The PDK used here is IHP SG13G2 with a modified .lib file: the timing, capacitance and power values were changed, while the .lef, .gds and wire RC files are unchanged. All results below are for the modified .lib, and differ from what the original PDK gives.

===== src/rtl/dmem_arbiter.sv =====
// Shares the single data-memory port between the CPU MEM stage and a DMA/loader.
// The CPU has priority; a saturating wait counter forces a DMA grant after MAX_WAIT lost cycles.
module dmem_arbiter #(
   parameter int MAX_WAIT = 4
) (
   input  logic        clk,
   input  logic        rst,
   input  logic        cpu_mem_read,
   input  logic        cpu_mem_write,
   input  logic [31:0] cpu_addr,
   input  logic [31:0] cpu_wdata,
   output logic [31:0] cpu_rdata,
   output logic        cpu_stall,
   input  logic        dma_valid,
   input  logic        dma_we,
   input  logic [31:0] dma_addr,
   input  logic [31:0] dma_wdata,
   output logic        dma_ready,
   output logic        dma_rvalid,
   output logic [31:0] dma_rdata,
   output logic        mem_we,
   output logic [31:0] mem_addr,
   output logic [31:0] mem_wd,
   input  logic [31:0] mem_rd
);

   localparam logic [3:0] WAIT_LIMIT = 4'(MAX_WAIT);

   logic [3:0]  wait_cnt_reg;
   logic [3:0]  wait_cnt_next;
   logic        cpu_req;
   logic        dma_grant;
   logic        dma_rd_accept;
   logic        dma_rvalid_reg;
   logic [31:0] dma_rdata_reg;

   // Grant decision and port mux; the idle/reset default keeps the CPU fields on the port.
   always_comb begin
      cpu_req       = cpu_mem_read | cpu_mem_write;
      dma_grant     = 1'b0;
      dma_ready     = 1'b0;
      cpu_stall     = 1'b0;
      mem_we        = 1'b0;
      mem_addr      = cpu_addr;
      mem_wd        = cpu_wdata;
      wait_cnt_next = wait_cnt_reg;
      if (rst) begin
         wait_cnt_next = 4'd0;
      end else begin
         dma_grant = dma_valid && (!cpu_req || (wait_cnt_reg >= WAIT_LIMIT));
         if (dma_grant) begin
            dma_ready = 1'b1;
            cpu_stall = cpu_req;
            mem_we    = dma_we;
            mem_addr  = dma_addr;
            mem_wd    = dma_wdata;
         end else begin
            mem_we = cpu_mem_write;
         end
         // The counter only advances on cycles the DMA actually loses to the CPU.
         if (!dma_valid || dma_grant) begin
            wait_cnt_next = 4'd0;
         end else if (wait_cnt_reg < WAIT_LIMIT) begin
            wait_cnt_next = wait_cnt_reg + 4'd1;
         end
      end
   end

   assign dma_rd_accept = dma_ready & ~dma_we;

   always_ff @(posedge clk) begin
      if (rst) begin
         wait_cnt_reg   <= 4'd0;
         dma_rvalid_reg <= 1'b0;
         dma_rdata_reg  <= 32'd0;
      end else begin
         wait_cnt_reg   <= wait_cnt_next;
         dma_rvalid_reg <= dma_rd_accept;
         if (dma_rd_accept) begin
            dma_rdata_reg <= mem_rd;
         end
      end
   end

   assign cpu_rdata  = mem_rd;
   assign dma_rvalid = dma_rvalid_reg;
   assign dma_rdata  = dma_rdata_reg;

endmodule


===== config.mk =====
export PLATFORM = ihp-sg13g2
export DESIGN_NAME = dmem_arbiter
export DESIGN_NICKNAME = d
export VERILOG_FILES = /design/src/rtl/dmem_arbiter.sv
export SDC_FILE = /design/constraint.sdc
export NUM_CORES = 1
export LEC_CHECK = 0
export ABC_AREA = 1
export BUFFER_PORTS_ARGS = -buffer_cell sg13g2_buf_4
export CAP_MARGIN = 20
export CORE_ASPECT_RATIO = 0.9
export CORE_MARGIN = 25
export CORE_UTILIZATION = 39
export DETAILED_ROUTE_END_ITERATION = 8
export LIB_FILES = /design/modified/sg13g2_stdcell_typ_1p20V_25C.lib
export PLACE_DENSITY = 0.88
export SLEW_MARGIN = 25
export SYNTH_ARGS = -nofsm -noshare
export SYNTH_HDL_FRONTEND = slang
export SYNTH_SLANG_ARGS = --single-unit

===== constraint.sdc =====
create_clock -name clk -period 0.8 [get_ports clk]
set_input_delay 0.04 -clock clk [delete_from_list [all_inputs] [get_ports clk]]
set_output_delay 0.04 -clock clk [all_outputs]
set_load 0.1 [all_outputs]

===== ihp-sg13g2_excerpts/config.mk =====
# Excerpt of ihp-sg13g2/config.mk
# A value set with ?= is a default, which the design's own settings replace.
export DONT_USE_CELLS += \
sg13g2_lgcp_1 \
sg13g2_sighold \
sg13g2_slgcp_1 \
sg13g2_dfrbp_2
export IO_PLACER_V ?= Metal2
export IO_PLACER_H ?= Metal3
export CORE_MARGIN ?= 17.5
export PLACE_DENSITY ?= 0.65
export MIN_ROUTING_LAYER    ?= Metal2
export MAX_ROUTING_LAYER    ?= Metal5

===== ihp-sg13g2_excerpts/tech.lef =====
# Excerpt of ihp-sg13g2/lef/sg13g2_tech.lef
LAYER Metal1
  TYPE ROUTING ;
  DIRECTION HORIZONTAL ;
  PITCH 0.42 ;
  WIDTH 0.16 ;
END Metal1
LAYER Metal2
  TYPE ROUTING ;
  DIRECTION VERTICAL ;
  PITCH 0.48 ;
  WIDTH 0.20 ;
END Metal2
LAYER Metal3
  TYPE ROUTING ;
  DIRECTION HORIZONTAL ;
  PITCH 0.42 ;
  WIDTH 0.20 ;
END Metal3
LAYER Metal4
  TYPE ROUTING ;
  DIRECTION VERTICAL ;
  PITCH 0.48 ;
  WIDTH 0.20 ;
END Metal4
LAYER Metal5
  TYPE ROUTING ;
  DIRECTION HORIZONTAL ;
  PITCH 0.42 ;
  WIDTH 0.20 ;
END Metal5
# Excerpt of ihp-sg13g2/lef/sg13g2_stdcell.lef
SITE CoreSite
  CLASS CORE ;
  SIZE 0.48 BY 3.78 ;
END CoreSite

===== ihp-sg13g2_excerpts/setRC.tcl =====
# Excerpt of ihp-sg13g2/setRC.tcl
# Resistance in kohm and capacitance in pF, per um of wire. Final timing uses extracted values instead.
set_layer_rc -layer Metal2 -resistance 2.53519E-03 -capacitance 1.69121E-04
set_layer_rc -layer Metal3 -resistance 1.54329E-03 -capacitance 1.82832E-04
set_layer_rc -layer Metal4 -resistance 6.31424E-04 -capacitance 1.66454E-04
set_layer_rc -layer Metal5 -resistance 6.84051E-04 -capacitance 8.57431E-05
set_wire_rc -signal -resistance 2.07259E-03 -capacitance 1.73072E-04
set_wire_rc -clock -resistance 2.48603E-03 -capacitance 1.44812E-04

===== ihp-sg13g2_excerpts/modified/cells.lib =====
/* Modified .lib (not the original IHP SG13G2 values) */
/* An excerpt, not the whole library; the values are the modified ones that the flow read. It holds,
   for a selection of cell families, the type with the most instances after synthesis of the first
   run. It also covers part of the worst setup path after synthesis of the first run. Delay tables
   are given for some arcs of that path, cut to the rows and columns near its slews and loads. Where
   several tables fit an arc's edges, the slowest sets its delay; tables that set no delay on this
   path are left out. The other tables are samples, cut to their first index points. Everything else
   is left out. */
/* /design/modified/sg13g2_stdcell_typ_1p20V_25C.lib (modified) */
library (sg13g2_stdcell_typ_1p20V_25C) {
  delay_model : table_lookup;
  capacitive_load_unit (1,pf);
  leakage_power_unit : "1pW";
  time_unit : "1ns";
  voltage_unit : "1V";
  input_threshold_pct_fall : 50;
  input_threshold_pct_rise : 50;
  nom_voltage : 1.2;
  output_threshold_pct_fall : 50;
  output_threshold_pct_rise : 50;
  slew_lower_threshold_pct_fall : 20;
  slew_lower_threshold_pct_rise : 20;
  slew_upper_threshold_pct_fall : 80;
  slew_upper_threshold_pct_rise : 80;
  power_lut_template (POWER_7x7ds1) {
    variable_1 : input_transition_time;
    variable_2 : total_output_net_capacitance;
  }
  lu_table_template (TIMING_DELAY_7x7ds1) {
    variable_1 : input_net_transition;
    variable_2 : total_output_net_capacitance;
  }
  power_lut_template (passive_POWER_7x1ds1) {
    variable_1 : input_transition_time;
  }
  cell (sg13g2_a21oi_1) {
    area : 9.072;
    cell_leakage_power : 111.043;
    pin (Y) {
      direction : "output";
      function : "!((A1*A2)+B1)";
      timing () {
        related_pin : "B1";
        timing_sense : negative_unate;
        timing_type : combinational;
        when : "(A1 * !A2)";
        cell_rise (TIMING_DELAY_7x7ds1) {
          index_1 ("0.0186, 0.0966, 0.174");
          index_2 ("0.0648, 0.108, 0.18");
          values ( \
            "0.367629, 0.587407, 0.953374", \
            "0.39926, 0.619392, 0.985547", \
            "0.429627, 0.64994, 1.0169" \
          );
        }
      }
    }
    pin (A1) {
      direction : "input";
      capacitance : 0.00271253;
    }
    pin (A2) {
      direction : "input";
      capacitance : 0.00274454;
    }
    pin (B1) {
      direction : "input";
      capacitance : 0.00259046;
    }
  }
  cell (sg13g2_buf_1) {
    area : 7.2576;
    cell_leakage_power : 116.936;
    pin (X) {
      direction : "output";
      function : "A";
    }
    pin (A) {
      direction : "input";
      capacitance : 0.00269343;
    }
  }
  cell (sg13g2_buf_4) {
    area : 14.5152;
    pin (X) {
      direction : "output";
      function : "A";
      timing () {
        related_pin : "A";
        timing_sense : positive_unate;
        timing_type : combinational;
        cell_fall (TIMING_DELAY_7x7ds1) {
          index_1 ("0.0186, 0.0966");
          index_2 ("0.001, 0.0936");
          values ( \
            "0.0530779, 0.107649", \
            "0.0848683, 0.140297" \
          );
        }
      }
    }
    pin (A) {
      direction : "input";
      capacitance : 0.00440556;
    }
  }
  cell (sg13g2_dfrbpq_1) {
    area : 48.9888;
    cell_leakage_power : 326.73;
    pin (Q) {
      direction : "output";
      function : "IQ";
      timing () {
        related_pin : "CLK";
        timing_sense : non_unate;
        timing_type : rising_edge;
        cell_rise (TIMING_DELAY_7x7ds1) {
          index_1 ("0.0186, 0.0966, 0.174");
          index_2 ("0.001, 0.0234");
          values ( \
            "0.0828454, 0.117425", \
            "0.102758, 0.137642", \
            "0.116363, 0.151182" \
          );
        }
      }
    }
    pin (CLK) {
      direction : "input";
      capacitance : 0.00282507;
      internal_power () {
        rise_power (passive_POWER_7x1ds1) {
          index_1 ("0.0186, 0.0966, 0.174");
          values ( \
            "0.00883744, 0.0085284, 0.00854952" \
          );
        }
      }
    }
    pin (D) {
      direction : "input";
      capacitance : 0.00144801;
    }
    pin (RESET_B) {
      direction : "input";
      capacitance : 0.00518839;
    }
    ff (IQ,IQN) {
      clear : "RESET_B'";
      clocked_on : "CLK";
      next_state : "D";
    }
  }
  cell (sg13g2_inv_1) {
    area : 5.4432;
    cell_leakage_power : 42.8422;
    pin (Y) {
      direction : "output";
      function : "!(A)";
      timing () {
        related_pin : "A";
        timing_sense : negative_unate;
        timing_type : combinational;
        cell_rise (TIMING_DELAY_7x7ds1) {
          index_1 ("0.0186, 0.0966");
          index_2 ("0.001, 0.0234, 0.039");
          values ( \
            "0.0166574, 0.0687665, 0.103791", \
            "0.0322651, 0.103177, 0.139597" \
          );
        }
      }
    }
    pin (A) {
      direction : "input";
      capacitance : 0.00326889;
    }
  }
  cell (sg13g2_nand2_1) {
    area : 7.2576;
    cell_leakage_power : 85.3079;
    pin (Y) {
      direction : "output";
      function : "!(A*B)";
      timing () {
        related_pin : "A";
        timing_sense : negative_unate;
        timing_type : combinational;
        cell_fall (TIMING_DELAY_7x7ds1) {
          index_1 ("0.0186, 0.0966, 0.174");
          index_2 ("0.001, 0.0234");
          values ( \
            "0.0198985, 0.0819337", \
            "0.0349346, 0.109295", \
            "0.04341, 0.132791" \
          );
        }
      }
      internal_power () {
        related_pin : "B";
        rise_power (POWER_7x7ds1) {
          index_1 ("0.0186, 0.0966");
          index_2 ("0.001, 0.0234");
          values ( \
            "0.00184142, 0.0019807", \
            "0.00169741, 0.0018522" \
          );
        }
      }
    }
    pin (A) {
      direction : "input";
      capacitance : 0.00395372;
    }
    pin (B) {
      direction : "input";
      capacitance : 0.00408002;
    }
  }
  cell (sg13g2_nor2_1) {
    area : 7.2576;
    pin (Y) {
      direction : "output";
      function : "!(A+B)";
      timing () {
        related_pin : "A";
        timing_sense : negative_unate;
        timing_type : combinational;
        cell_fall (TIMING_DELAY_7x7ds1) {
          index_1 ("0.0186, 0.0966");
          index_2 ("0.001, 0.0234");
          values ( \
            "0.0150882, 0.0459957", \
            "0.030862, 0.0739482" \
          );
        }
      }
    }
    pin (A) {
      direction : "input";
      capacitance : 0.00413532;
    }
    pin (B) {
      direction : "input";
      capacitance : 0.00396992;
    }
  }
  cell (sg13g2_nor2b_1) {
    area : 9.072;
    cell_leakage_power : 96.3909;
    pin (Y) {
      direction : "output";
      function : "!(A+!B_N)";
    }
    pin (A) {
      direction : "input";
      capacitance : 0.00397593;
    }
    pin (B_N) {
      direction : "input";
      capacitance : 0.00308166;
    }
  }
  cell (sg13g2_o21ai_1) {
    area : 9.072;
    cell_leakage_power : 134.238;
    pin (Y) {
      direction : "output";
      function : "!((A1+A2)*B1)";
      timing () {
        related_pin : "B1";
        timing_sense : negative_unate;
        timing_type : combinational;
        when : "(!A1 * A2)";
        cell_rise (TIMING_DELAY_7x7ds1) {
          index_1 ("0.0186, 0.0966");
          index_2 ("0.001, 0.0234, 0.039");
          values ( \
            "0.0146783, 0.0581633, 0.0874446", \
            "0.0279955, 0.0824634, 0.112381" \
          );
        }
      }
      internal_power () {
        related_pin : "B1";
        rise_power (POWER_7x7ds1) {
          index_1 ("0.0186, 0.0966, 0.174");
          index_2 ("0.001, 0.0234, 0.039");
          values ( \
            "0.00193328, 0.00251954, 0.00251084", \
            "0.0017582, 0.0022501, 0.00229459", \
            "0.00192746, 0.00208497, 0.00224063" \
          );
        }
      }
    }
    pin (A1) {
      direction : "input";
      capacitance : 0.0030344;
    }
    pin (A2) {
      direction : "input";
      capacitance : 0.00300654;
    }
    pin (B1) {
      direction : "input";
      capacitance : 0.00288867;
    }
  }
  cell (sg13g2_tiehi) {
    area : 7.2576;
    cell_leakage_power : 33.6783;
    pin (L_HI) {
      direction : "output";
      function : "1";
    }
  }
}

Results with the modified .lib:
# Word level (Yosys, flattened, before mapping)
# Cells that the tools add are included.
# Widths: inputs -> output; s select.
totals:
  ff_bits: 37
  latch_bits: 0
  mem_bits_rw: 0
  romBits: 0
  inputBits: 166
  out_inout_bits: 132
  wordCells: 25
  memories: 0
classes:
  add_sub_neg: 1
  multipliers: 0
  div: 0
  magnitude_cmp: 2
  eq_ne: 0
  n_shift: 0
  mux: 10
  n_bitwise: 3
  reduce_logical: 6
ops:
  columns: ["cell", "count"]
  rows:
  - ["$mux 32", 4]
  - ["$mux 1", 6]
  - ["$add 4x1->4 const B", 1]
  - ["$ge 4x3->1 const B", 1]
  - ["$lt 4x3->1 const B", 1]
  - ["$logic_not 1->1", 2]
  - ["$logic_or 1x1->1", 2]
  - ["$reduce_or 2->1", 1]
  - ["$and 1x1->1", 1]
  - ["$logic_and 1x1->1", 1]
  - ["$not 1->1", 1]
  - ["$or 1x1->1", 1]

# Longest topological paths before layout
# Gate-level depths: netlist of the first run.
depth:
  word_depth: 7
  ltp_mapped: 7
  depth_no_buf: 5

# Worst setup path before layout of the first run
# No wires, ideal clock.
synth_timing:
  path_kind: "reg-to-output"
  from: "register wait_cnt_reg[2]"
  to: "output cpu_stall"
  arrival_ns: 0.974
  required_time_ns: 0.760
  slack_ns: -0.214
  stages_incl_launch_ff: 7
  path_buffers: 2
  cell_sequence: "dfrbpq_1 -> nor2_1 -> o21ai_1 -> nand2_1 -> buf_4 -> buf_2 -> a21oi_1"
synth_via:
  elab_chain_cells: 5
synth_rtl:
  columns: ["element", "line", "rtl"]
  rows:
  - ["start, declared", "29", "logic [3:0] wait_cnt_reg;"]
  - ["start signal, assigned", "77", "wait_cnt_reg <= wait_cnt_next;"]
  - ["$ge 4x3->1", "50", "dma_grant = dma_valid && (!cpu_req || (wait_cnt_reg >= WAIT_LIMIT));"]
  - ["$logic_or 1x1->1", "50", null]
  - ["$logic_and 1x1->1", "50", null]
  - ["$mux 1", "51", "if (dma_grant) begin"]
  - ["$mux 1", "47", "if (rst) begin"]
  - ["end, declared", "13", "output logic cpu_stall,"]
# Every way passes these cells.

# Final worst setup path of the first run
layout_timing:
  from: "register wait_cnt_reg[3]"
  to: "output mem_addr[26]"
layout_via:
  elab_chain_cells: 5
layout_rtl:
  columns: ["element", "line", "rtl"]
  rows:
  - ["$ge 4x3->1", "50", null]
  - ["$logic_or 1x1->1", "50", null]
  - ["$logic_and 1x1->1", "50", null]
  - ["$mux 32", "51", null]
  - ["$mux 32", "47", null]
  - ["end, declared", "22", "output logic [31:0] mem_addr,"]
# Every way passes these cells.

# Cells and area after synthesis of the first run, for the excerpt's cell types
synth_cells_by_type:
  columns: ["lib_cell", "count", "total_area_um2"]
  rows:
  - ["o21ai_1", 98, 889.1]
  - ["inv_1", 71, 386.5]
  - ["nand2_1", 67, 486.3]
  - ["buf_1", 39, 283.0]
  - ["dfrbpq_1", 37, 1812.6]
  - ["nor2b_1", 34, 308.4]
  - ["buf_4", 5, 72.6]
  - ["a21oi_1", 3, 27.2]
  - ["nor2_1", 3, 21.8]
  - ["tiehi", 1, 7.3]
  - ["other types (4)", 49, 442.7]
  - ["total", 407, 4737.4]

# Slew, load and delay along the worst setup path after synthesis of the first run
# No wires, ideal clock.
synth_launch:
  path_kind: "reg-to-output"
  launch_clk_at_ns: 0.0000
synth_arcs:
  columns: ["lib_cell", "pins", "edge_in_out", "input_slew_ns", "load_cap_pF", "cell_delay_ns"]
  rows:
  - ["dfrbpq_1", "CLK -> Q", "rise -> rise", 0.0000, 0.0074, 0.0880]
  - ["nor2_1", "A -> Y", "rise -> fall", 0.0222, 0.0094, 0.0277]
  - ["o21ai_1", "B1 -> Y", "fall -> rise", 0.0240, 0.0151, 0.0435]
  - ["nand2_1", "A -> Y", "rise -> fall", 0.1019, 0.0122, 0.0732]
  - ["buf_4", "A -> X", "fall -> fall", 0.0603, 0.0306, 0.0877]
  - ["buf_2", "A -> X", "fall -> fall", 0.0332, 0.0323, 0.0936]
  - ["a21oi_1", "B1 -> Y", "fall -> rise", 0.0521, 0.1000, 0.5604]
synth_capture:
  arrival_ns: 0.9740
  required_time_ns: 0.7600
  slack_ns: -0.2140

Results with the modified .lib:
==> results of run 1 <==
[critical path, cell delays in order, from the launching register on]
cell and delay [ns]:
dfrbpq_1 0.10, nor2_2 0.04, o21ai_1 0.05, nand2_2 0.04, buf_8 0.08, buf_4 0.09, buf_16 0.06, buf_16 0.06
nand2_1 0.05, o21ai_1 0.06, buf_8 0.12
[final cells by class]
cell class,count,area [um2]
timing repair buffer,390,6760
multi-input combinational,241,2110
sequential,37,1810
inverter,71,386
fill,118,305
tie,38,276
clock buffer,12,158
[power by group through the flow]
| stage | combinational (mW) | sequential, mW | clock [mW] |
|---|---|---|---|
| after CTS | 3.48 | 2.10 | 0.917 |
| after global routing | 3.83 | 2.11 | 1.08 |
| after global placement | 2.91 | 2.12 | 0 |
| after floorplan | 1.60 | 2.33 | 0 |
| final | 3.74 | 2.11 | 1.01 |
| after detailed placement | 2.95 | 2.12 | 0 |
[per-stage QoR]
step                instance area (um2)  TNS (ns)  power, mW  hold slack, ns  setup slack [ns]
floorplan                          5030     -3.76       3.93           0.118           -0.0621
global placement                   9320         0       5.03           0.139            0.0446
detailed placement                 9330    -0.459       5.07           0.140           -0.0665
CTS                               11200     -4.16       6.50         0.00224            -0.121
global route                      11500    -11.31       7.02       -0.000104            -0.228
finish                            11500     -7.91       6.86          0.0136            -0.181
[layout by cell type (no fill, tap or decap), drive strengths merged]
master	count
a21oi	3
buf	372
dfrbpq	37
dlygate4sd3	30
inv	71
nand2	67
nand2b	34
nand3	2
nor2	3
nor2b	34
o21ai	98
tiehi	37
tielo	1
[timing repair]
item / 4_1_cts / 5_1_grt
setup buffers: 10 / 8
pin swaps: 15 / 16
cloned: 0 / 0
hold endpoints to repair: 29 / 1
hold buffers: 29 / 1
gates resized for setup: 122 / 28
endpoints found under the setup margin: 67 / 100
[kinds of logic after synthesis]
logic type,after synthesis
other,2
AOI/OAI and AO/OA,101
DFF,37
and+or+nand+nor,140
buffers and inverters,127
[metal layers]
layer,track usage,share of wire,wire (um)
Metal5,0.00257,0.0047,170
Metal4,0.0191,0.11,3890
Metal3,0.280,0.47,17100
Metal2,0.350,0.42,15100
[final timing paths]
check | start | end | slack, ns | cells after the start
setup reg to reg | wait_cnt_reg[3] | dma_rdata[10] | -0.04 | 9
hold / removal | mem_rd[28] | dma_rdata[28] | 0.01 | 3
hold reg to reg | wait_cnt_reg[0] | wait_cnt_reg[0] | 0.15 | 1
setup / recovery | wait_cnt_reg[3] | mem_addr[26] | -0.18 | 10
==> impl_results.html, run 1 <==
<table>
<tr><th>Metric</th><th>Value</th></tr>
<tr><th colspan="2">Status</th></tr>
<tr><td>Status</td><td>complete, but fails checks</td></tr>
<tr><td>Violations in the final reports</td><td>setup timing</td></tr>
<tr><th colspan="2">Floorplanning</th></tr>
<tr><td>Initial core utilization</td><td>0.401</td></tr>
<tr><td>Number of primary I/O pins</td><td>298</td></tr>
<tr><td>Vertical die dimension</td><td>155 um</td></tr>
<tr><td>Number of standard-cell rows in the floorplan</td><td>27</td></tr>
<tr><td>Total Die Area</td><td>25700 um2</td></tr>
<tr><td>Die outline width</td><td>166 um</td></tr>
<tr><td>Placeable core area</td><td>11800 um2</td></tr>
<tr><td>Tap Cells</td><td>0</td></tr>
<tr><th colspan="2">Placement</th></tr>
<tr><td>IO buf count</td><td>297</td></tr>
<tr><td>Detailed Place HPWL</td><td>22600 um</td></tr>
<tr><td>Routability congestion estimate</td><td>0.773</td></tr>
<tr><td># placed instances</td><td>733</td></tr>
<tr><th colspan="2">STA</th></tr>
<tr><td>Max Transition Viols Final</td><td>0</td></tr>
<tr><td>Relative slew margins</td><td>0.941</td></tr>
<tr><td>Setup repair after global routing missed its margin</td><td>yes</td></tr>
<tr><td>Final period demand of the worst path</td><td>0.981 ns</td></tr>
<tr><td>Setup violators final</td><td>78</td></tr>
<tr><td>Actual slew at the worst max-slew pin</td><td>0.149 ns</td></tr>
<tr><td>Final clock period utilization by the worst path</td><td>1.23</td></tr>
<tr><td>Pins over their fanout limit</td><td>0</td></tr>
<tr><td>PnR worst setup slack</td><td>-0.181 ns</td></tr>
<tr><td>Max Clock Freq</td><td>1020 MHz</td></tr>
<tr><td>Clock Skews</td><td>0.00608 ns</td></tr>
<tr><td>Number of failing hold endpoints at the final stage</td><td>0</td></tr>
<tr><th colspan="2">Global routing</th></tr>
<tr><td>Global Route Usage Sum</td><td>0.161</td></tr>
<tr><td>Largest net degree at the start of global routing</td><td>9</td></tr>
<tr><td>Initial antenna violation count</td><td>0</td></tr>
<tr><td>Wire length of the first global-routing pass</td><td>43100 um</td></tr>
<tr><td>Number of global-route vias before repair</td><td>4244</td></tr>
<tr><td>Grt ovf</td><td>0</td></tr>
<tr><th colspan="2">Worst setup path</th></tr>
<tr><td>Worst EP required</td><td>0.76 ns</td></tr>
<tr><td>Endpoint kind of the worst setup timing path</td><td>output port</td></tr>
<tr><td>Category of the most critical setup path</td><td>flip-flop to output port</td></tr>
<tr><td>CP Launch Type</td><td>flip-flop</td></tr>
<tr><td>Largest fanout on the critical path</td><td>7</td></tr>
<tr><td>Critical Path AT</td><td>0.94 ns</td></tr>
<tr><th colspan="2">Pwr</th></tr>
<tr><td>Max IR drop VDD</td><td>9990 uV</td></tr>
<tr><td>Internal power consumption</td><td>4.03 mW</td></tr>
<tr><td>Reported net switching power</td><td>2.83 mW</td></tr>
<tr><td>Net switching fraction of the power</td><td>0.412</td></tr>
<tr><td>Fraction of power consumed by the clock network</td><td>0.147</td></tr>
<tr><td>Share of power burned in registers</td><td>0.307</td></tr>
<tr><td>Static leakage</td><td>234 nW</td></tr>
<tr><td>Pwr Density</td><td>596 nW/um2</td></tr>
<tr><td>Fraction of power consumed by combinational cells</td><td>0.545</td></tr>
<tr><th colspan="2">Drt</th></tr>
<tr><td>DRT Pass-1 Iters</td><td>5</td></tr>
<tr><td>Total number of vias</td><td>4952</td></tr>
<tr><td>Total Routed Length</td><td>36200 um</td></tr>
<tr><td>Drt first-iter violations</td><td>818</td></tr>
<tr><td>DR WL/cell</td><td>45.9 um</td></tr>
<tr><td>Routed via count divided by cell count</td><td>6.28</td></tr>
<tr><td>DRC violations left</td><td>0</td></tr>
<tr><td>Final antenna-violating net count</td><td>0</td></tr>
<tr><th colspan="2">Yosys</th></tr>
<tr><td>Compound-gate portion of the synthesized area</td><td>0.193</td></tr>
<tr><td>Number of instances in the synthesized netlist</td><td>407</td></tr>
<tr><td>Top cell type by total area after synthesis</td><td>dfrbpq_1</td></tr>
<tr><td>XOR/XNOR share of the synthesized area</td><td>0</td></tr>
<tr><td>Basic-gate share of the synthesized area counting and, or, nand and nor cells</td><td>0.241</td></tr>
<tr><td>Dominant synthesized flop cell</td><td>dfrbpq_1</td></tr>
<tr><td>Area share of the largest cell type after synthesis</td><td>0.383</td></tr>
<tr><td>Cell area after synthesis</td><td>4740 um2</td></tr>
<tr><td>Fraction of synthesized area in multiplexers</td><td>0</td></tr>
<tr><td>Mapped Avg Cell Area</td><td>11.6 um2</td></tr>
<tr><td>Main combinational cell family by area after synthesis</td><td>simple AND/OR/NAND/NOR gates</td></tr>
<tr><td>Distinct cell type count of the synthesized netlist</td><td>14</td></tr>
<tr><td>Total number of yosys warnings</td><td>1</td></tr>
<tr><td>Synth cell count leaders</td><td>o21ai_1 (98), inv_1 (71), nand2_1 (67), buf_1 (39), dfrbpq_1 (37)</td></tr>
<tr><td>Portion of the post-synthesis area used by sequential elements</td><td>0.383</td></tr>
<tr><td>Dominant cell by count in the synthesized netlist</td><td>o21ai_1</td></tr>
<tr><td>Post-synthesis sequential element count</td><td>37</td></tr>
<tr><td>Cells taking the most area after synthesis</td><td>dfrbpq_1 (38%), o21ai_1 (19%), nand2_1 (10%)</td></tr>
<tr><th colspan="2">Clock network</th></tr>
<tr><td>CTS tree</td><td>built</td></tr>
<tr><td>Clock latency on the worst-skew pair</td><td>0.20 ns</td></tr>
<tr><td>CTS root buf</td><td>buf_4</td></tr>
<tr><td>TritonCTS Buffers</td><td>9</td></tr>
<tr><td>CTS max path bufs</td><td>2</td></tr>
<tr><td>Number of levels in the clock H-tree</td><td>3</td></tr>
<tr><td>Clk sinks</td><td>37</td></tr>
<tr><td>Clock Pin Slew Worst Setup and Hold Paths</td><td>0.04 ns</td></tr>
<tr><th colspan="2">Min path</th></tr>
<tr><td>Class of the tightest hold or removal check</td><td>input port to flip-flop</td></tr>
<tr><th colspan="2">Cells and area</th></tr>
<tr><td>Area Overhead vs Synth</td><td>143%</td></tr>
<tr><td>Max reg flops</td><td>32</td></tr>
<tr><td>Number of nets at the end of the flow</td><td>954</td></tr>
<tr><td>Fraction of final layout cells sized beyond drive strength 1</td><td>0.470</td></tr>
<tr><td>Core utilization of the finished layout</td><td>0.974</td></tr>
<tr><td>Antenna Diode Count</td><td>0</td></tr>
<tr><td>Finished Layout Cells</td><td>789</td></tr>
<tr><th colspan="2">Run</th></tr>
<tr><td># Max-Cap Violations</td><td>0</td></tr>
</table>
Power figures use the tool's default switching activity.
==> run 2, diff against run 1 <==
Settings changed: ABC_CLOCK_PERIOD_IN_PS set to 920.
Clock period 0.8 ns to 0.92 ns, I/O delays scaled along.
Results with the modified .lib:
==> impl_results.html, run 2 (synthesis results as in run 1) <==
<table>
<tr><th>Metric</th><th>Value</th></tr>
<tr><th colspan="2">STA</th></tr>
<tr><td>Actual slew at the worst max-slew pin</td><td>0.176 ns (+0.0267 ns)</td></tr>
<tr><td>Final clock period utilization by the worst path</td><td>1.00</td></tr>
<tr><td>Number of failing hold endpoints at the final stage</td><td>0 (unchanged)</td></tr>
<tr><td>Setup violators final</td><td>0 (-100%)</td></tr>
<tr><td>Max Clock Freq</td><td>1090 MHz</td></tr>
<tr><td>Clock Skews</td><td>0.00399 ns (-0.00209 ns)</td></tr>
<tr><td>Final period demand of the worst path</td><td>0.920 ns</td></tr>
<tr><td>Max Transition Viols Final</td><td>0 (unchanged)</td></tr>
<tr><td>Relative slew margins</td><td>0.930 (-0.0107)</td></tr>
<tr><td>Pins over their fanout limit</td><td>0 (unchanged)</td></tr>
<tr><td>Worst-case hold slack</td><td>0.0261 ns (+0.0126 ns)</td></tr>
<tr><td>Setup repair after global routing missed its margin</td><td>yes</td></tr>
<tr><th colspan="2">Pwr</th></tr>
<tr><td>Static leakage</td><td>224 nW (-3.9%)</td></tr>
<tr><td>Reported net switching power</td><td>2.33 mW (-18%)</td></tr>
<tr><td>Internal power consumption</td><td>3.41 mW (-15%)</td></tr>
<tr><td>Pwr Density</td><td>523 nW/um2 (-12%)</td></tr>
<tr><td>Total power of the final layout</td><td>5.74 mW (-16%)</td></tr>
<tr><td>Net switching fraction of the power</td><td>0.405 (-0.00668)</td></tr>
<tr><td>Fraction of power consumed by the clock network</td><td>0.146 (about the same)</td></tr>
<tr><td>Share of power burned in registers</td><td>0.319 (+0.012)</td></tr>
<tr><td>Fraction of power consumed by combinational cells</td><td>0.535 (-0.010)</td></tr>
<tr><td>Max IR drop VDD</td><td>8280 uV (-17%)</td></tr>
<tr><th colspan="2">Clock network</th></tr>
<tr><td>CTS tree</td><td>built</td></tr>
<tr><td>Clock latency on the worst-skew pair</td><td>0.19 ns (about the same)</td></tr>
<tr><td>TritonCTS Buffers</td><td>9 (unchanged)</td></tr>
<tr><td>Clk sinks</td><td>37 (unchanged)</td></tr>
<tr><td>Clock Pin Slew Worst Setup and Hold Paths</td><td>0.04 ns (about the same)</td></tr>
<tr><td>CTS max path bufs</td><td>2 (unchanged)</td></tr>
<tr><td>Number of levels in the clock H-tree</td><td>3 (unchanged)</td></tr>
<tr><td>CTS root buf</td><td>buf_4</td></tr>
<tr><th colspan="2">Global routing</th></tr>
<tr><td>Number of global-route vias before repair</td><td>3960 (-6.7%)</td></tr>
<tr><td>Wire length of the first global-routing pass</td><td>37200 um (-14%)</td></tr>
<tr><td>Global Route Usage Sum</td><td>0.136 (-0.0242)</td></tr>
<tr><td>Grt ovf</td><td>0 (unchanged)</td></tr>
<tr><td>Largest net degree at the start of global routing</td><td>9 (unchanged)</td></tr>
<tr><td>Initial antenna violation count</td><td>0 (unchanged)</td></tr>
<tr><th colspan="2">Cells and area</th></tr>
<tr><td>Number of nets at the end of the flow</td><td>944 (-1.0%)</td></tr>
<tr><td>Number of fillers in the final layout</td><td>260 (+120%)</td></tr>
<tr><td>Antenna Diode Count</td><td>0 (unchanged)</td></tr>
<tr><td>Area Overhead vs Synth</td><td>132%</td></tr>
<tr><td>Fraction of final layout cells sized beyond drive strength 1</td><td>0.439 (-0.0312)</td></tr>
<tr><td>Max reg flops</td><td>32 (unchanged)</td></tr>
<tr><td>Leading cell type in the layout, fill and taps excluded</td><td>buf_4</td></tr>
<tr><td>Leading cell types in the layout, fill and taps excluded</td><td>buf_4 (250), o21ai_1 (98), buf_8 (74)</td></tr>
<tr><td>Core utilization of the finished layout</td><td>0.929 (-0.0452)</td></tr>
<tr><th colspan="2">Drt</th></tr>
<tr><td>Drt first-iter violations</td><td>535 (-35%)</td></tr>
<tr><td>DRC violations left</td><td>0 (unchanged)</td></tr>
<tr><td>Routed via count divided by cell count</td><td>5.79 (-7.8%)</td></tr>
<tr><td>Total number of vias</td><td>4508 (-9.0%)</td></tr>
<tr><td>DRT Pass-1 Iters</td><td>4 (-1)</td></tr>
<tr><td>DR WL/cell</td><td>38.9 um (-15%)</td></tr>
<tr><td>Final antenna-violating net count</td><td>0 (unchanged)</td></tr>
<tr><td>Total Routed Length</td><td>30300 um (-16%)</td></tr>
<tr><th colspan="2">Min path</th></tr>
<tr><td>Class of the tightest hold or removal check</td><td>input port to flip-flop</td></tr>
<tr><td>Hold Path Origin</td><td>mem_rd[7]</td></tr>
<tr><th colspan="2">Floorplanning</th></tr>
<tr><td>Tap Cells</td><td>0 (unchanged)</td></tr>
<tr><td>Total Die Area</td><td>25700 um2 (unchanged)</td></tr>
<tr><td>Number of primary I/O pins</td><td>298 (unchanged)</td></tr>
<tr><td>Placeable core area</td><td>11800 um2 (unchanged)</td></tr>
<tr><td>Number of standard-cell rows in the floorplan</td><td>27 (unchanged)</td></tr>
<tr><td>Vertical die dimension</td><td>155 um (unchanged)</td></tr>
<tr><td>Initial core utilization</td><td>0.401 (unchanged)</td></tr>
<tr><td>Die outline width</td><td>166 um (unchanged)</td></tr>
<tr><th colspan="2">Placement</th></tr>
<tr><td>Detailed Place HPWL</td><td>21200 um (-6.1%)</td></tr>
<tr><td>Routability congestion estimate</td><td>0.705 (-8.8%)</td></tr>
<tr><td>IO buf count</td><td>297 (unchanged)</td></tr>
<tr><th colspan="2">Status</th></tr>
<tr><td>Status</td><td>completed</td></tr>
<tr><th colspan="2">Run</th></tr>
<tr><td># Max-Cap Violations</td><td>0 (unchanged)</td></tr>
<tr><th colspan="2">Worst setup path</th></tr>
<tr><td>CP Launch Type</td><td>flip-flop</td></tr>
<tr><td>Largest fanout on the critical path</td><td>8 (+1)</td></tr>
<tr><td>Worst EP required</td><td>0.87 ns (+0.11 ns)</td></tr>
<tr><td>Critical path startpoint</td><td>wait_cnt_reg[3]</td></tr>
<tr><td>Critical Path AT</td><td>0.87 ns (-0.07 ns)</td></tr>
<tr><td>Origin of the critical flop-to-flop path</td><td>wait_cnt_reg[3]</td></tr>
<tr><td>Endpoint kind of the worst setup timing path</td><td>output port</td></tr>
<tr><td>Category of the most critical setup path</td><td>flip-flop to output port</td></tr>
</table>
-- run 2: path summary, 6_finish.rpt --
| kind | slack [ns] | cells past startpoint | endpoint |
|---|---|---|---|
| worst min register to register | 0.15 | 1 | wait_cnt_reg[0] |
| worst max register to register | 0.10 | 9 | dma_rdata[16] |
| worst min-delay path | 0.03 | 3 | dma_rdata[7] |
| worst max-delay path | 0.0004 | 8 | mem_addr[17] |
-- run 2: metal layers --
layer   wire length (um)  GRT usage  vias up
Metal1                 -          -     1946
Metal3             12900      0.212      320
Metal4              2390    0.00491        2
Metal2             14900      0.346     2240
Metal5                 2          0        -
-- run 2: metrics by stage --
| stage | setup slack, ns | TNS, ns | cells | cell area (um2) |
|---|---|---|---|---|
| final | 0.000440 | 0 | 779 | 11000 |
| after global routing | -0.0521 | -1.30 | 779 | 11000 |
| after CTS | 0.00472 | 0 | 775 | 10400 |
| after detailed placement | 0.0987 | 0 | 733 | 9310 |
| after global placement | 0.126 | 0 | 733 | 9310 |
| after floorplan | 0.0323 | 0 | 443 | 5000 |
-- run 2: critical path: stages, from the launching register on --
cell	delay, ns
dfrbpq_2	0.10
nor2_2	0.02
o21ai_1	0.03
nand2_1	0.06
buf_8	0.09
buf_8	0.08
buf_8	0.07
o21ai_1	0.10
buf_8	0.12
-- run 2: timing repair --
action                                  4_1_cts  5_1_grt
resized for setup                            56       58
pin swaps                                     0       10
hold buffers                                 29        1
endpoints found under the setup margin       58       62
setup buffers                                 1        3
hold endpoints to repair                     29        1
gates cloned                                  0        0
-- run 2: cell type report --
cell class | count | area, um2 | share of cell area
repair buffers | 380 | 6260 | 0.571
multi-input cells | 241 | 2070 | 0.189
flip-flops and latches | 37 | 1820 | 0.166
inverters | 71 | 386 | 0.0352
tie cells | 38 | 276 | 0.0251
clock buffers | 12 | 158 | 0.0144
-- run 2: power groups by stage --
stage	combinational, mW	sequential, mW	clock, mW
final	3.07	1.83	0.837
after global routing	3.15	1.83	0.911
after CTS	2.81	1.83	0.817
after detailed placement	2.55	1.84	0
after global placement	2.51	1.84	0
after floorplan	1.39	2.03	0
==> run 3, diff against run 2 <==
Settings changed: ABC_CLOCK_PERIOD_IN_PS 920 to 1100, CORE_UTILIZATION 39 to 42, PLACE_DENSITY 0.88 to 0.94.
Clock period 0.92 ns to 1.1 ns, I/O delays scaled along.
Results with the modified .lib:
==> impl_results.html, run 3 (synthesis results as in run 1) <==
<table>
<tr><th>Metric</th><th>Value</th></tr>
<tr><th colspan="2">STA</th></tr>
<tr><td>Worst-case hold slack</td><td>0.0102 ns (-0.0159 ns)</td></tr>
<tr><td>Max Clock Freq</td><td>869 MHz</td></tr>
<tr><td>Final setup TNS</td><td>-0.0503 ns (-0.0503 ns)</td></tr>
<tr><td>Pins over their fanout limit</td><td>0 (unchanged)</td></tr>
<tr><td>Clock Skews</td><td>0.00450 ns (+0.000513 ns)</td></tr>
<tr><td>Setup violators final</td><td>1 (+1)</td></tr>
<tr><td>Relative slew margins</td><td>0.935 (+0.00502)</td></tr>
<tr><td>Actual slew at the worst max-slew pin</td><td>0.163 ns (-0.0126 ns)</td></tr>
<tr><td>Final period demand of the worst path</td><td>1.15 ns</td></tr>
<tr><td>PnR worst setup slack</td><td>-0.0503 ns (-0.0507 ns)</td></tr>
<tr><td>Number of failing hold endpoints at the final stage</td><td>0 (unchanged)</td></tr>
<tr><td>Final clock period utilization by the worst path</td><td>1.05</td></tr>
<tr><td>Max Transition Viols Final</td><td>0 (unchanged)</td></tr>
<tr><th colspan="2">Clock network</th></tr>
<tr><td>TritonCTS Buffers</td><td>9 (unchanged)</td></tr>
<tr><td>CTS root buf</td><td>buf_4</td></tr>
<tr><td>Clock latency on the worst-skew pair</td><td>0.19 ns (about the same)</td></tr>
<tr><td>CTS max path bufs</td><td>2 (unchanged)</td></tr>
<tr><td>Clk sinks</td><td>37 (unchanged)</td></tr>
<tr><td>CTS tree</td><td>built</td></tr>
<tr><td>Clock Pin Slew Worst Setup and Hold Paths</td><td>0.04 ns (about the same)</td></tr>
<tr><td>Number of levels in the clock H-tree</td><td>3 (unchanged)</td></tr>
<tr><th colspan="2">Status</th></tr>
<tr><td>Violations in the final reports</td><td>setup timing</td></tr>
<tr><td>Status</td><td>complete, but fails checks</td></tr>
<tr><th colspan="2">Min path</th></tr>
<tr><td>Hold Crit Depth</td><td>3 (unchanged)</td></tr>
<tr><td>Hold Path Origin</td><td>mem_rd[6]</td></tr>
<tr><td>Class of the tightest hold or removal check</td><td>input port to flip-flop</td></tr>
<tr><td>Endpoint, Worst Hold</td><td>dma_rdata[6]</td></tr>
<tr><th colspan="2">Drt</th></tr>
<tr><td>Final antenna-violating net count</td><td>0 (unchanged)</td></tr>
<tr><td>Routed wire length on Metal4</td><td>1120 um (-53%)</td></tr>
<tr><td>Metal3 routed WL</td><td>13700 um (+5.8%)</td></tr>
<tr><td>Total Routed Length</td><td>26900 um (-11%)</td></tr>
<tr><td>Total number of vias</td><td>3910 (-13%)</td></tr>
<tr><td>Total routed wire length on the Metal2 layer</td><td>12100 um (-19%)</td></tr>
<tr><td>Routed via count divided by cell count</td><td>5.12 (-11%)</td></tr>
<tr><td>DR WL/cell</td><td>35.2 um (-9.4%)</td></tr>
<tr><td>DRT Pass-1 Iters</td><td>5 (+1)</td></tr>
<tr><td>Drt first-iter violations</td><td>301 (-44%)</td></tr>
<tr><td>DRC violations left</td><td>0 (unchanged)</td></tr>
<tr><th colspan="2">Floorplanning</th></tr>
<tr><td>Tap Cells</td><td>0 (unchanged)</td></tr>
<tr><td>Number of primary I/O pins</td><td>298 (unchanged)</td></tr>
<tr><td>Vertical die dimension</td><td>151 um (-2.5%)</td></tr>
<tr><td>Die outline width</td><td>162 um (-2.5%)</td></tr>
<tr><td>Initial core utilization</td><td>0.433 (+0.0316)</td></tr>
<tr><td>Total Die Area</td><td>24400 um2 (-4.9%)</td></tr>
<tr><td>Placeable core area</td><td>10900 um2 (-7.3%)</td></tr>
<tr><td>Number of standard-cell rows in the floorplan</td><td>26 (-3.7%)</td></tr>
<tr><th colspan="2">Global routing</th></tr>
<tr><td>Wire length of the first global-routing pass</td><td>35300 um (-5.2%)</td></tr>
<tr><td>Largest net degree at the start of global routing</td><td>9 (unchanged)</td></tr>
<tr><td>Initial antenna violation count</td><td>0 (unchanged)</td></tr>
<tr><td>Global Route Usage Sum</td><td>0.141 (+0.00503)</td></tr>
<tr><td>Number of global-route vias before repair</td><td>3844 (-2.9%)</td></tr>
<tr><td>Grt ovf</td><td>0 (unchanged)</td></tr>
<tr><th colspan="2">Pwr</th></tr>
<tr><td>Static leakage</td><td>193 nW (-14%)</td></tr>
<tr><td>Max IR drop VDD</td><td>6510 uV (-21%)</td></tr>
<tr><td>Pwr Density</td><td>455 nW/um2 (-13%)</td></tr>
<tr><th colspan="2">Worst setup path</th></tr>
<tr><td>Number of cells traversed by the worst register-to-register path</td><td>8 (-1)</td></tr>
<tr><td>CP Launch Type</td><td>flip-flop</td></tr>
<tr><td>Category of the most critical setup path</td><td>flip-flop to output port</td></tr>
<tr><td>Critical Path AT</td><td>1.10 ns (+0.23 ns)</td></tr>
<tr><td>Largest fanout on the critical path</td><td>8 (unchanged)</td></tr>
<tr><td>Worst r2r dst</td><td>dma_rdata[16]</td></tr>
<tr><td>Origin of the critical flop-to-flop path</td><td>wait_cnt_reg[2]</td></tr>
<tr><td>Worst EP required</td><td>1.04 ns (+0.17 ns)</td></tr>
<tr><td>Endpoint kind of the worst setup timing path</td><td>output port</td></tr>
<tr><td>Register-to-register setup slack</td><td>0.23 ns (+0.13 ns)</td></tr>
<tr><th colspan="2">Run</th></tr>
<tr><td># Max-Cap Violations</td><td>0 (unchanged)</td></tr>
<tr><th colspan="2">Cells and area</th></tr>
<tr><td>Max reg flops</td><td>32 (unchanged)</td></tr>
<tr><td>Area Overhead vs Synth</td><td>107%</td></tr>
<tr><td>Number of nets at the end of the flow</td><td>928 (-1.7%)</td></tr>
<tr><td>Fraction of final layout cells sized beyond drive strength 1</td><td>0.425 (-0.0144)</td></tr>
<tr><td>Leading cell types in the layout, fill and taps excluded</td><td>buf_4 (302), o21ai_1 (98), inv_1 (71)</td></tr>
<tr><td>Antenna Diode Count</td><td>0 (unchanged)</td></tr>
<tr><td>Leading cell type in the layout, fill and taps excluded</td><td>buf_4</td></tr>
<tr><th colspan="2">Placement</th></tr>
<tr><td>IO buf count</td><td>297 (unchanged)</td></tr>
<tr><td>Routability congestion estimate</td><td>0.743 (+5.4%)</td></tr>
<tr><td>Worst-case setup slack after placement</td><td>0.0853 ns (-0.0135 ns)</td></tr>
<tr><td>Detailed Place HPWL</td><td>21900 um (+3.4%)</td></tr>
</table>
## run 3: how the worst max path moves through the flow
stage                                from           end  slack [ns]  cells after the start
after floorplan           wait_cnt_reg[2]     cpu_stall        0.07                      6
after global placement      cpu_mem_write  mem_addr[30]        0.24                      7
after detailed placement  wait_cnt_reg[2]  mem_addr[25]        0.09                      9
after CTS                 wait_cnt_reg[2]  mem_addr[25]       0.003                      9
after global routing      wait_cnt_reg[2]  mem_addr[23]       -0.11                      9
final                     wait_cnt_reg[2]  mem_addr[23]       -0.05                      9
## run 3: layout make-up
cell class	instances	area, um2
inverter	71	386
timing repair buffer	364	5110
clock buffer	12	158
fill	305	1140
tie	38	276
multi-input combinational	241	2070
sequential	37	1810
## run 3: power by group
| part | internal [mW] | switching, mW | total [mW] |
|---|---|---|---|
| clock network | 0.352 | 0.332 | 0.685 |
| logic | 0.765 | 1.49 | 2.25 |
| registers | 1.51 | 0.0221 | 1.53 |
| total | 2.62 | 1.84 | 4.46 |
## run 3: worst max-delay path: stages (launching register included)
cell and delay, ns:
dfrbpq_1 0.10, nor2_2 0.06, o21ai_1 0.06, nand2_2 0.07
buf_2 0.08, buf_4 0.09, buf_4 0.10, nand2_1 0.08
o21ai_1 0.07, buf_4 0.18
## run 3: metal layers
layer,GRT usage,vias up,part of all wire
Metal5,0,-,0.00011
Metal4,0.00630,2,0.042
Metal3,0.248,152,0.51
Metal2,0.321,1848,0.45
Metal1,-,1908,-
## run 3: what timing repair did
item,in CTS,in global routing
hold buffers,17,4
setup buffers,0,2
hold endpoints to repair,17,4
gates resized for setup,10,7
gates cloned,0,0
setup endpoints to repair,24,37
## run 3: through the flow
stage	total power, mW	cell area, um2	cells	util
after floorplan	2.85	5000	443	-
after global placement	3.63	9180	727	0.839
after detailed placement	3.66	9190	728	0.839
after CTS	4.41	9690	757	0.886
after global routing	4.59	9810	763	0.896
final	4.46	9810	763	0.896
